<file path="config.mk">
export PLATFORM = asap7
export DESIGN_NAME = merge_ctrl_stream
export DESIGN_NICKNAME = d
export VERILOG_FILES = /design/src/rtl/merge_pkg.sv /design/src/rtl/merge_out_stage.sv /design/src/rtl/merge_ctrl_stream.sv
export SDC_FILE = /design/constraint.sdc
export NUM_CORES = 1
export LEC_CHECK = 0
export ABC_AREA = 1
export BUFFER_PORTS_ARGS = -buffer_cell BUFx4_ASAP7_75t_R
export CAP_MARGIN = 10
export CORE_UTILIZATION = 25
export CORNER = BC
export CTS_CLUSTER_DIAMETER = 10
export DETAILED_ROUTE_END_ITERATION = 8
export GPL_TIMING_DRIVEN = 0
export HOLD_SLACK_MARGIN = 5.0
export PLACE_DENSITY = 0.47
export SYNTH_ARGS = -nofsm -noshare
export SYNTH_HDL_FRONTEND = slang
export SYNTH_SLANG_ARGS = --single-unit
</file>
<file path="constraint.sdc">
# times in ps, capacitances in fF
create_clock -name i_clk -period 750 [get_ports i_clk]
set_input_delay 150 -clock i_clk [delete_from_list [all_inputs] [get_ports i_clk]]
set_output_delay 150 -clock i_clk [all_outputs]
set_load 2 [all_outputs]
</file>
<file path="src/rtl/merge_pkg.sv">
// Shared types and helpers for the merge_ctrl_stream merge node.
package merge_pkg;

    localparam int unsigned MAX_W = 64;

    typedef enum logic [2:0] {
        MERGE   = 3'd0,
        DRAIN_A = 3'd1,
        DRAIN_B = 3'd2,
        PASS_A  = 3'd3,
        PASS_B  = 3'd4,
        DONE    = 3'd5
    } state_t;

    // Key sits in the top KEY_W bits of the record; result is zero-extended.
    function automatic logic [MAX_W-1:0] key_of(input logic [MAX_W-1:0] rec,
                                                input int unsigned     data_w,
                                                input int unsigned     key_w);
        logic [MAX_W-1:0] mask;
        mask = (key_w >= MAX_W) ? '1 : ((MAX_W'(1) << key_w) - MAX_W'(1));
        return (rec >> (data_w - key_w)) & mask;
    endfunction

    // Ties favour A so equal keys keep their A-before-B order.
    function automatic logic a_wins(input logic [MAX_W-1:0] ka,
                                    input logic [MAX_W-1:0] kb,
                                    input logic             asc);
        return asc ? (ka <= kb) : (ka >= kb);
    endfunction

endpackage

</file>
<file path="src/rtl/merge_out_stage.sv">
// Single-entry output register for the merge node; holds its contents while
// the downstream stalls and reports when it can take a new record.
module merge_out_stage #(
    parameter int unsigned DATA_W = 32
) (
    input  logic              i_clk,
    input  logic              i_rst,
    input  logic              i_load,
    input  logic [DATA_W-1:0] i_data,
    input  logic              i_last,
    input  logic              i_ready,
    output logic [DATA_W-1:0] o_data,
    output logic              o_valid,
    output logic              o_last,
    output logic              o_adv
);

    logic [DATA_W-1:0] r_data;
    logic              r_valid;
    logic              r_last;

    assign o_adv = ~r_valid | i_ready;

    always_ff @(posedge i_clk) begin
        if (i_rst) begin
            r_data  <= '0;
            r_valid <= 1'b0;
            r_last  <= 1'b0;
        end else if (o_adv) begin
            r_valid <= i_load;
            r_last  <= i_load & i_last;
            if (i_load) begin
                r_data <= i_data;
            end
        end
    end

    assign o_data  = r_data;
    assign o_valid = r_valid;
    assign o_last  = r_last;

endmodule

</file>
<file path="src/rtl/merge_ctrl_stream.sv">
// Two-input streaming merge node: merges run k of A with run k of B, closing
// each output run with one terminator, then passes through the longer stream.
module merge_ctrl_stream
    import merge_pkg::*;
#(
    parameter int unsigned DATA_W    = 32,
    parameter int unsigned KEY_W     = 32,
    parameter logic [63:0] TERM_KEY  = '0,
    parameter bit          ASCENDING = 1'b1,
    parameter int unsigned CNT_W     = 16
) (
    input  logic              i_clk,
    input  logic              i_rst,
    input  logic [DATA_W-1:0] i_a_data,
    input  logic              i_a_valid,
    input  logic              i_a_last,
    output logic              o_a_ready,
    input  logic [DATA_W-1:0] i_b_data,
    input  logic              i_b_valid,
    input  logic              i_b_last,
    output logic              o_b_ready,
    output logic [DATA_W-1:0] o_data,
    output logic              o_valid,
    output logic              o_last,
    input  logic              i_ready,
    output logic [CNT_W-1:0]  o_run_count,
    output logic              o_done,
    output logic              o_err
);

    state_t r_state, w_state_nxt, w_term_nxt;

    logic [MAX_W-1:0] w_key_a, w_key_b;
    logic             w_ta, w_tb, w_win_a, w_both;
    logic             w_adv;
    logic             w_take_a, w_take_b, w_emit, w_emit_b, w_out_last;
    logic             w_run_inc, w_term;
    logic [CNT_W-1:0] r_run_count;
    logic             r_err;

    assign w_key_a = key_of(MAX_W'(i_a_data), DATA_W, KEY_W);
    assign w_key_b = key_of(MAX_W'(i_b_data), DATA_W, KEY_W);
    assign w_ta    = (w_key_a == TERM_KEY);
    assign w_tb    = (w_key_b == TERM_KEY);
    assign w_win_a = a_wins(w_key_a, w_key_b, ASCENDING);
    assign w_both  = i_a_valid & i_b_valid;

    always_ff @(posedge i_clk) begin
        if (i_rst) begin
            r_state <= MERGE;
        end else begin
            r_state <= w_state_nxt;
        end
    end

    always_comb begin
        w_term_nxt = MERGE;
        if (i_a_last & i_b_last) begin
            w_term_nxt = DONE;
        end else if (i_a_last) begin
            w_term_nxt = PASS_B;
        end else if (i_b_last) begin
            w_term_nxt = PASS_A;
        end
    end

    // A last=1 on a non-terminator ends that stream, so the other one is passed through.
    always_comb begin
        w_state_nxt = r_state;
        if (w_adv && w_emit) begin
            case (r_state)
                MERGE: begin
                    if (w_term) begin
                        w_state_nxt = w_term_nxt;
                    end else if (w_take_a) begin
                        w_state_nxt = i_a_last ? PASS_B : (w_tb ? DRAIN_A : MERGE);
                    end else begin
                        w_state_nxt = i_b_last ? PASS_A : (w_ta ? DRAIN_B : MERGE);
                    end
                end
                DRAIN_A: w_state_nxt = w_term ? w_term_nxt : (i_a_last ? PASS_B : DRAIN_A);
                DRAIN_B: w_state_nxt = w_term ? w_term_nxt : (i_b_last ? PASS_A : DRAIN_B);
                PASS_A:  w_state_nxt = i_a_last ? DONE : PASS_A;
                PASS_B:  w_state_nxt = i_b_last ? DONE : PASS_B;
                default: w_state_nxt = r_state;
            endcase
        end
    end

    always_comb begin
        w_take_a   = 1'b0;
        w_take_b   = 1'b0;
        w_emit     = 1'b0;
        w_emit_b   = 1'b0;
        w_out_last = 1'b0;
        w_run_inc  = 1'b0;
        w_term     = 1'b0;
        case (r_state)
            MERGE: begin
                if (w_both) begin
                    if (w_ta & w_tb) begin
                        w_term = 1'b1;
                    end else if (w_tb | (~w_ta & w_win_a)) begin
                        w_take_a = 1'b1;
                        w_emit   = 1'b1;
                    end else begin
                        w_take_b = 1'b1;
                        w_emit   = 1'b1;
                        w_emit_b = 1'b1;
                    end
                end
            end
            DRAIN_A: begin
                if (i_a_valid & ~w_ta) begin
                    w_take_a = 1'b1;
                    w_emit   = 1'b1;
                end else if (w_both & w_ta & w_tb) begin
                    w_term = 1'b1;
                end
            end
            DRAIN_B: begin
                if (i_b_valid & ~w_tb) begin
                    w_take_b = 1'b1;
                    w_emit   = 1'b1;
                    w_emit_b = 1'b1;
                end else if (w_both & w_ta & w_tb) begin
                    w_term = 1'b1;
                end
            end
            PASS_A: begin
                if (i_a_valid) begin
                    w_take_a   = 1'b1;
                    w_emit     = 1'b1;
                    w_run_inc  = w_ta;
                    w_out_last = i_a_last;
                end
            end
            PASS_B: begin
                if (i_b_valid) begin
                    w_take_b   = 1'b1;
                    w_emit     = 1'b1;
                    w_emit_b   = 1'b1;
                    w_run_inc  = w_tb;
                    w_out_last = i_b_last;
                end
            end
            default: ;
        endcase
        if (w_term) begin
            w_take_a   = 1'b1;
            w_take_b   = 1'b1;
            w_emit     = 1'b1;
            w_run_inc  = 1'b1;
            w_out_last = i_a_last & i_b_last;
        end
    end

    assign o_a_ready = w_take_a & w_adv & ~i_rst;
    assign o_b_ready = w_take_b & w_adv & ~i_rst;

    always_ff @(posedge i_clk) begin
        if (i_rst) begin
            r_run_count <= '0;
            r_err       <= 1'b0;
        end else begin
            if (w_adv & w_run_inc) begin
                r_run_count <= r_run_count + CNT_W'(1);
            end
            if ((o_a_ready & i_a_last & ~w_ta) | (o_b_ready & i_b_last & ~w_tb)) begin
                r_err <= 1'b1;
            end
        end
    end

    merge_out_stage #(
        .DATA_W(DATA_W)
    ) u_out (
        .i_clk   (i_clk),
        .i_rst   (i_rst),
        .i_load  (w_emit),
        .i_data  (w_emit_b ? i_b_data : i_a_data),
        .i_last  (w_out_last),
        .i_ready (i_ready),
        .o_data  (o_data),
        .o_valid (o_valid),
        .o_last  (o_last),
        .o_adv   (w_adv)
    );

    assign o_run_count = r_run_count;
    assign o_done      = (r_state == DONE);
    assign o_err       = r_err;

endmodule

</file>
Yosys cells after proc, flatten, opt, wreduce, memory -nomap -nowiden
Index checks and enable logic that the tools add are counted.

Mux-type cells: 49. Reductions and logical operators: 7. Equal/unequal tests: 5. Bitwise logic cells: 25. Shift-type cells: 0. Magnitude comparators: 1. Divide/modulo/power cells: 0. $mul: 0. Add/sub/neg operators: 1.

Operator list (number): $logic_not A64 Y1 (2); $le A32 B32 Y1 (1); $mux W32 (1); $mux W1 (29); $mux W3 (9); $and A1 B1 Y1 (18); $add A16 B1 Y16 const B (1); $pmux W3 S5 (1); $pmux W1 S3 (3); $eq A3 B2 Y1 const B (2); $eq A3 B3 Y1 const B (2); $mux W2 (3); $pmux W1 S5 (1); $reduce_bool A5 Y1 (1); $not A1 Y1 (4); $pmux W1 S2 (2); $reduce_and A2 Y1 (2); $eq A3 B1 Y1 const B (1); $logic_not A3 Y1 (1); $or A1 B1 Y1 (3); $logic_and A1 B1 Y1 (1).

Word-level logic and storage cells: 94. Memory bits (read-only): 0. Register bits: 54. RAM bits: 0. Input bits: 71. Latch bits: 0. Memories: 0. Output and inout bits: 54.

Logic depth before layout (Yosys ltp)
Depth after elaboration: 14. Mapped depth: 16. Depth with buffers taken out: 15.

Hierarchy
From an unflattened synthesis, not the netlist that was laid out.

Cell total of the unflattened synthesis: 757. Area, all modules: 81.940 sq um.

Modules (own cells, without submodules): merge_ctrl_stream (area each 57.081 sq um, times used 1, sequential area each 5.832 sq um, cells each 575); merge_out_stage (area each 24.859 sq um, times used 1, sequential area each 9.914 sq um, cells each 182).

Least setup slack after synthesis
Ideal clock, no wire load.

Path kind: input to output. Start: in i_a_data[7]. End: out o_b_ready. Path buffers: 2. Data required time: 600.0 ps. Setup slack: 271.2 ps. Stages on the path: 13. Arrival: 328.8 ps. Cells stage by stage: BUFx3 XOR2x2 NOR2x1 NAND2x1 NOR2x1 NAND2x2 NOR2x2 INVx2 OAI21x1 AOI21x1 AOI21x1 BUFx6f AOI21x1.

Longest elaborated chain between the ends: 11. Elaborated cells on any way between the ends: 22. Classes of those cells: order compare (1); mux (11); bitwise (9); reduce/logical (1).

RTL lines: start, declared (line merge_ctrl_stream.sv:14) `input logic [DATA_W-1:0] i_a_data,`; branches (longest 8 deep; another with $le A32 B32 Y1); $mux W1 * (line merge_ctrl_stream.sv:149) `if (w_term) begin`; $and A1 B1 Y1 * (2 in series) (line merge_ctrl_stream.sv:159) `assign o_b_ready = w_take_b & w_adv & ~i_rst;`; end, declared (line merge_ctrl_stream.sv:21) `output logic o_b_ready,`.

Every way passes the cells marked *.

Final worst setup path
Start: in i_a_data[27]. End: out o_b_ready.

Same word-level chain as after synthesis.

==> metrics.md <==
| Metric | Value |
|---|---|
| Post-detailed-placement half-perimeter wirelength | `1.74 mm` |
| XOR/XNOR Fraction of Synth Area | `8.14%` |
| Wire length on M2 | `885 µm` |
| Share of cells above drive strength 1 | `39.2%` |
| DRT Pass-1 Iters | `3` |
| Worst skew pair latency | `49 ps` |
| Syn avg cell area | `0.107 µm²` |
| Min Tclk post-route | `529 ps` |
| Nets | `941` |
| Global-route total usage across every layer | `6.50%` |
| Adder and majority gate portion of the synthesized area | `0%` |
| Element type at the critical path end | `output pin` |
| CP bufs+invs | `4` |
| TNS Setup | `0 ps` |
| Critical path's top delay family | `simple AND/OR/NAND/NOR gates` |
| Leak | `0.0639 µW` |
| Slowest stage delay, CP | `28 ps` |
| Register share of total power | `23.6%` |
| Full die area | `393 µm²` |
| RePlAce Congestion | `0.530` |
| Maximum Capacitance Violations | `0` |
| Synth cell types | `31` |
| P_sw | `340 µW` |
| Worst EP required | `600 ps` |
| RSZ-0062 raised after global routing | `false` |
| DRC | `0` |
| Worst min path class | `flop to flop` |
| Critical Path AT | `379 ps` |
| Peak VDD IR | `0.00146 V` |
| CP Cell Sequence | `BUFx4, XNOR2x2, AND2x2, NAND2x1, NOR2x2, NAND2x2, NOR2x2, INVx2, OAI21x1, AOI21x1, AOI21x1, BUFx6f, AOI21x1, BUFx4` |
| Total grt overflow | `0` |
| Synth Net Count | `814` |
| Final worst-path cycle share | `70.5%` |
| Clock skew | `3.47 ps` |
| Root buffer cell | `BUFx4` |
| Max clock buf depth | `2` |
| # resized after CTS | `0` |
| Comb power frac | `68.3%` |
| Final setup fails | `0` |
| Switching Share | `41.4%` |
| Core area | `312 µm²` |
| Complex-gate fraction of the synthesized area | `30.2%` |
| Pwr dens | `8500 nW/µm²` |
| Wire length on M3 | `929 µm` |
| TritonCTS Buffers | `5` |
| Final hold vios | `0` |
| Simple-gate share of the synthesized area | `29.1%` |
| Clock transition at path regs | `26 ps` |
| Post-Syn Area | `79.4 µm²` |
| Die width | `19.8 µm` |
| Final wirelength | `2.06 mm` |
| Register area share after synthesis | `19.8%` |
| Top cell type's share of synthesized area | `19.8%` |
| Status | `finished, final reports clean` |
| Max Fclk | `1.89 GHz` |
| Sinks on Clock Net | `54` |
| Clock share of power | `8.1%` |
| Register bit total from synthesis | `54` |
| Post-Route Utilization | `30.9%` |
| Synthesized instance count | `743` |
| Synth area leaders | `DFFHQNx1, OAI21x1, OA21x2` |
| Inserted Diodes | `0` |
| DR vias/cell | `6.20` |
| Largest net degree at the start of global routing | `20` |
| Biggest area consumer among synthesized cells | `DFFHQNx1` |
| Synth warnings | `1` |
| Total number of vias | `6204` |
| DRT iter0 DRCs | `59` |
| Final ANT Viol Nets | `0` |
| Crit path max fanout | `10` |
| Cell row count | `65` |
| Die Ht | `19.8 µm` |
| Global-route wire length before repair | `3.16 mm` |
| Ports | `125` |
| Worst slew pin tran | `44.3 ps` |
| CP max-delay cell | `XNOR2x2` |
| CTS H-tree lvls | `2` |
| DR WL M4 | `164 µm` |
| Slew HR | `86.2%` |
| Setup Buffers After CTS | `0` |
| Cts hold-fix bufs | `0` |
| CTS tree | `built` |
| Crit start category | `input port` |
| Critical path class | `input port to output pin` |
| Fin. max-slew vios | `0` |
| # port buffers | `120` |
| Vias in the first global route | `6032` |
| Post-DR wirelength/cell | `2.06 µm` |
| P&R area growth vs syn | `21.6%` |
| Starting Density | `25.5%` |
| Most used cell, CP | `AOI21x1` |
| Dominant combinational cell family by area after synthesis | `compound AO/OA/AOI/OAI gates` |
| Internal | `480 µW` |
cell type report:
cell class	count	area, µm²
Multi-Input combinational cell	507	53.5
Tap cell	130	3.79
Clock buffer	5	0.510
Inverter	156	6.94
Timing Repair Buffer	120	12.2
Buffer	26	3.13
Sequential cell	54	15.7
Fill cell	1609	215
Clock inverter	3	0.569
Yosys cell counts:
library cell,instances
INVx1,149
NOR2x1,75
OA21x2,74
OAI21x1,70
NAND2x1,68
DFFHQNx1,54
AOI21x1,52
AND2x2,50
OR4x1,20
XNOR2x2,19
AO21x1,18
XOR2x2,18
AND3x1,16
BUFx6f,13
NAND2x2,10
BUFx2,7
INVx2,6
NOR2x2,6
BUFx3,4
OA211x2,2
XNOR2x1,2
AO21x2,1
AOI22x1,1
BUFx12f,1
BUFx4f,1
INVx3,1
NAND3x1,1
NOR3x1,1
OAI22x1,1
OR5x1,1
XOR2x1,1
power by group through the flow:
stage / clock network [µW] / logic (µW) / registers, µW
after floorplan: 0 / 439 / 197
after detailed placement: 0 / 566 / 199
after CTS: 69.3 / 568 / 194
after global placement: 0 / 567 / 199
final: 66.5 / 560 / 194
after global routing: 71.8 / 589 / 195
worst reg2reg max path, stage delays in order, from the launching register on:
cell and delay, ps:
DFFHQNx1 57, INVx1 26, NOR2x1 18, AND3x1 29, AO21x1 25, AOI21x1 17, AOI21x1 14, BUFx6f 20
BUFx12f 20, OA21x2 21, OA21x2 15
routing by layer:
metal | global-route usage [%] | vias to the layer above | part of all wire [%]
M5 | 1.80 | 0 | 4.0
M3 | 12.7 | 256 | 45
M6 | 0 | 0 | 0
M4 | 2.22 | 64 | 8.0
M2 | 14.9 | 3305 | 43
M7 | 0 | - | 0
M1 | - | 2579 | -
registers in the layout, indices dropped and copies added, names as in the netlist:
signal         flops
u_out.o_data      32
o_run_count       16
u_out.o_last       1
o_err              1
u_out.o_valid      1
r_state            3
cells by family (layout without fill, tap and decap cells):
family | count (synthesis) | in the layout
AO/OA/AOI/OAI | 219 | 219
XOR/XNOR | 40 | 40
buffers and inverters | 182 | 310
flip-flops | 54 | 54
AND/OR/NAND/NOR | 248 | 248
cells in the final DEF (no fill, tap or decap), types with 20 or more instances in the layout:
| cell type | instances |
|---|---|
| NAND2x1 | 68 |
| AND2x2 | 50 |
| AOI21x1 | 52 |
| NOR2x1 | 75 |
| DFFHQNx1 | 54 |
| BUFx4 | 125 |
| INVx1 | 149 |
| OA21x2 | 74 |
| OAI21x1 | 70 |
| OR4x1 | 20 |
metrics by stage:
stage	power, µW	std cells	hold WS [ps]	area, µm²	worst slack, ps
finish	820	1001	39.7	96.5	221
global route	856	1001	41.4	96.5	209
CTS	831	1001	40.1	96.5	221
detailed placement	765	993	39.3	95.4	222
global placement	766	993	39.0	95.4	222
floorplan	636	743	37.6	79.4	271
path summary, 6_finish.rpt:
kind                  start               end  slack [ps]  depth (start not counted)
min          o_run_count[3]    o_run_count[3]          40                          1
max reg2reg      r_state[2]  u_out.o_data[31]         482                         10
min reg2reg  o_run_count[3]    o_run_count[3]          40                          1
max            i_a_data[27]         o_b_ready         221                         14
Note: power is estimated with default switching activity, not from simulation.
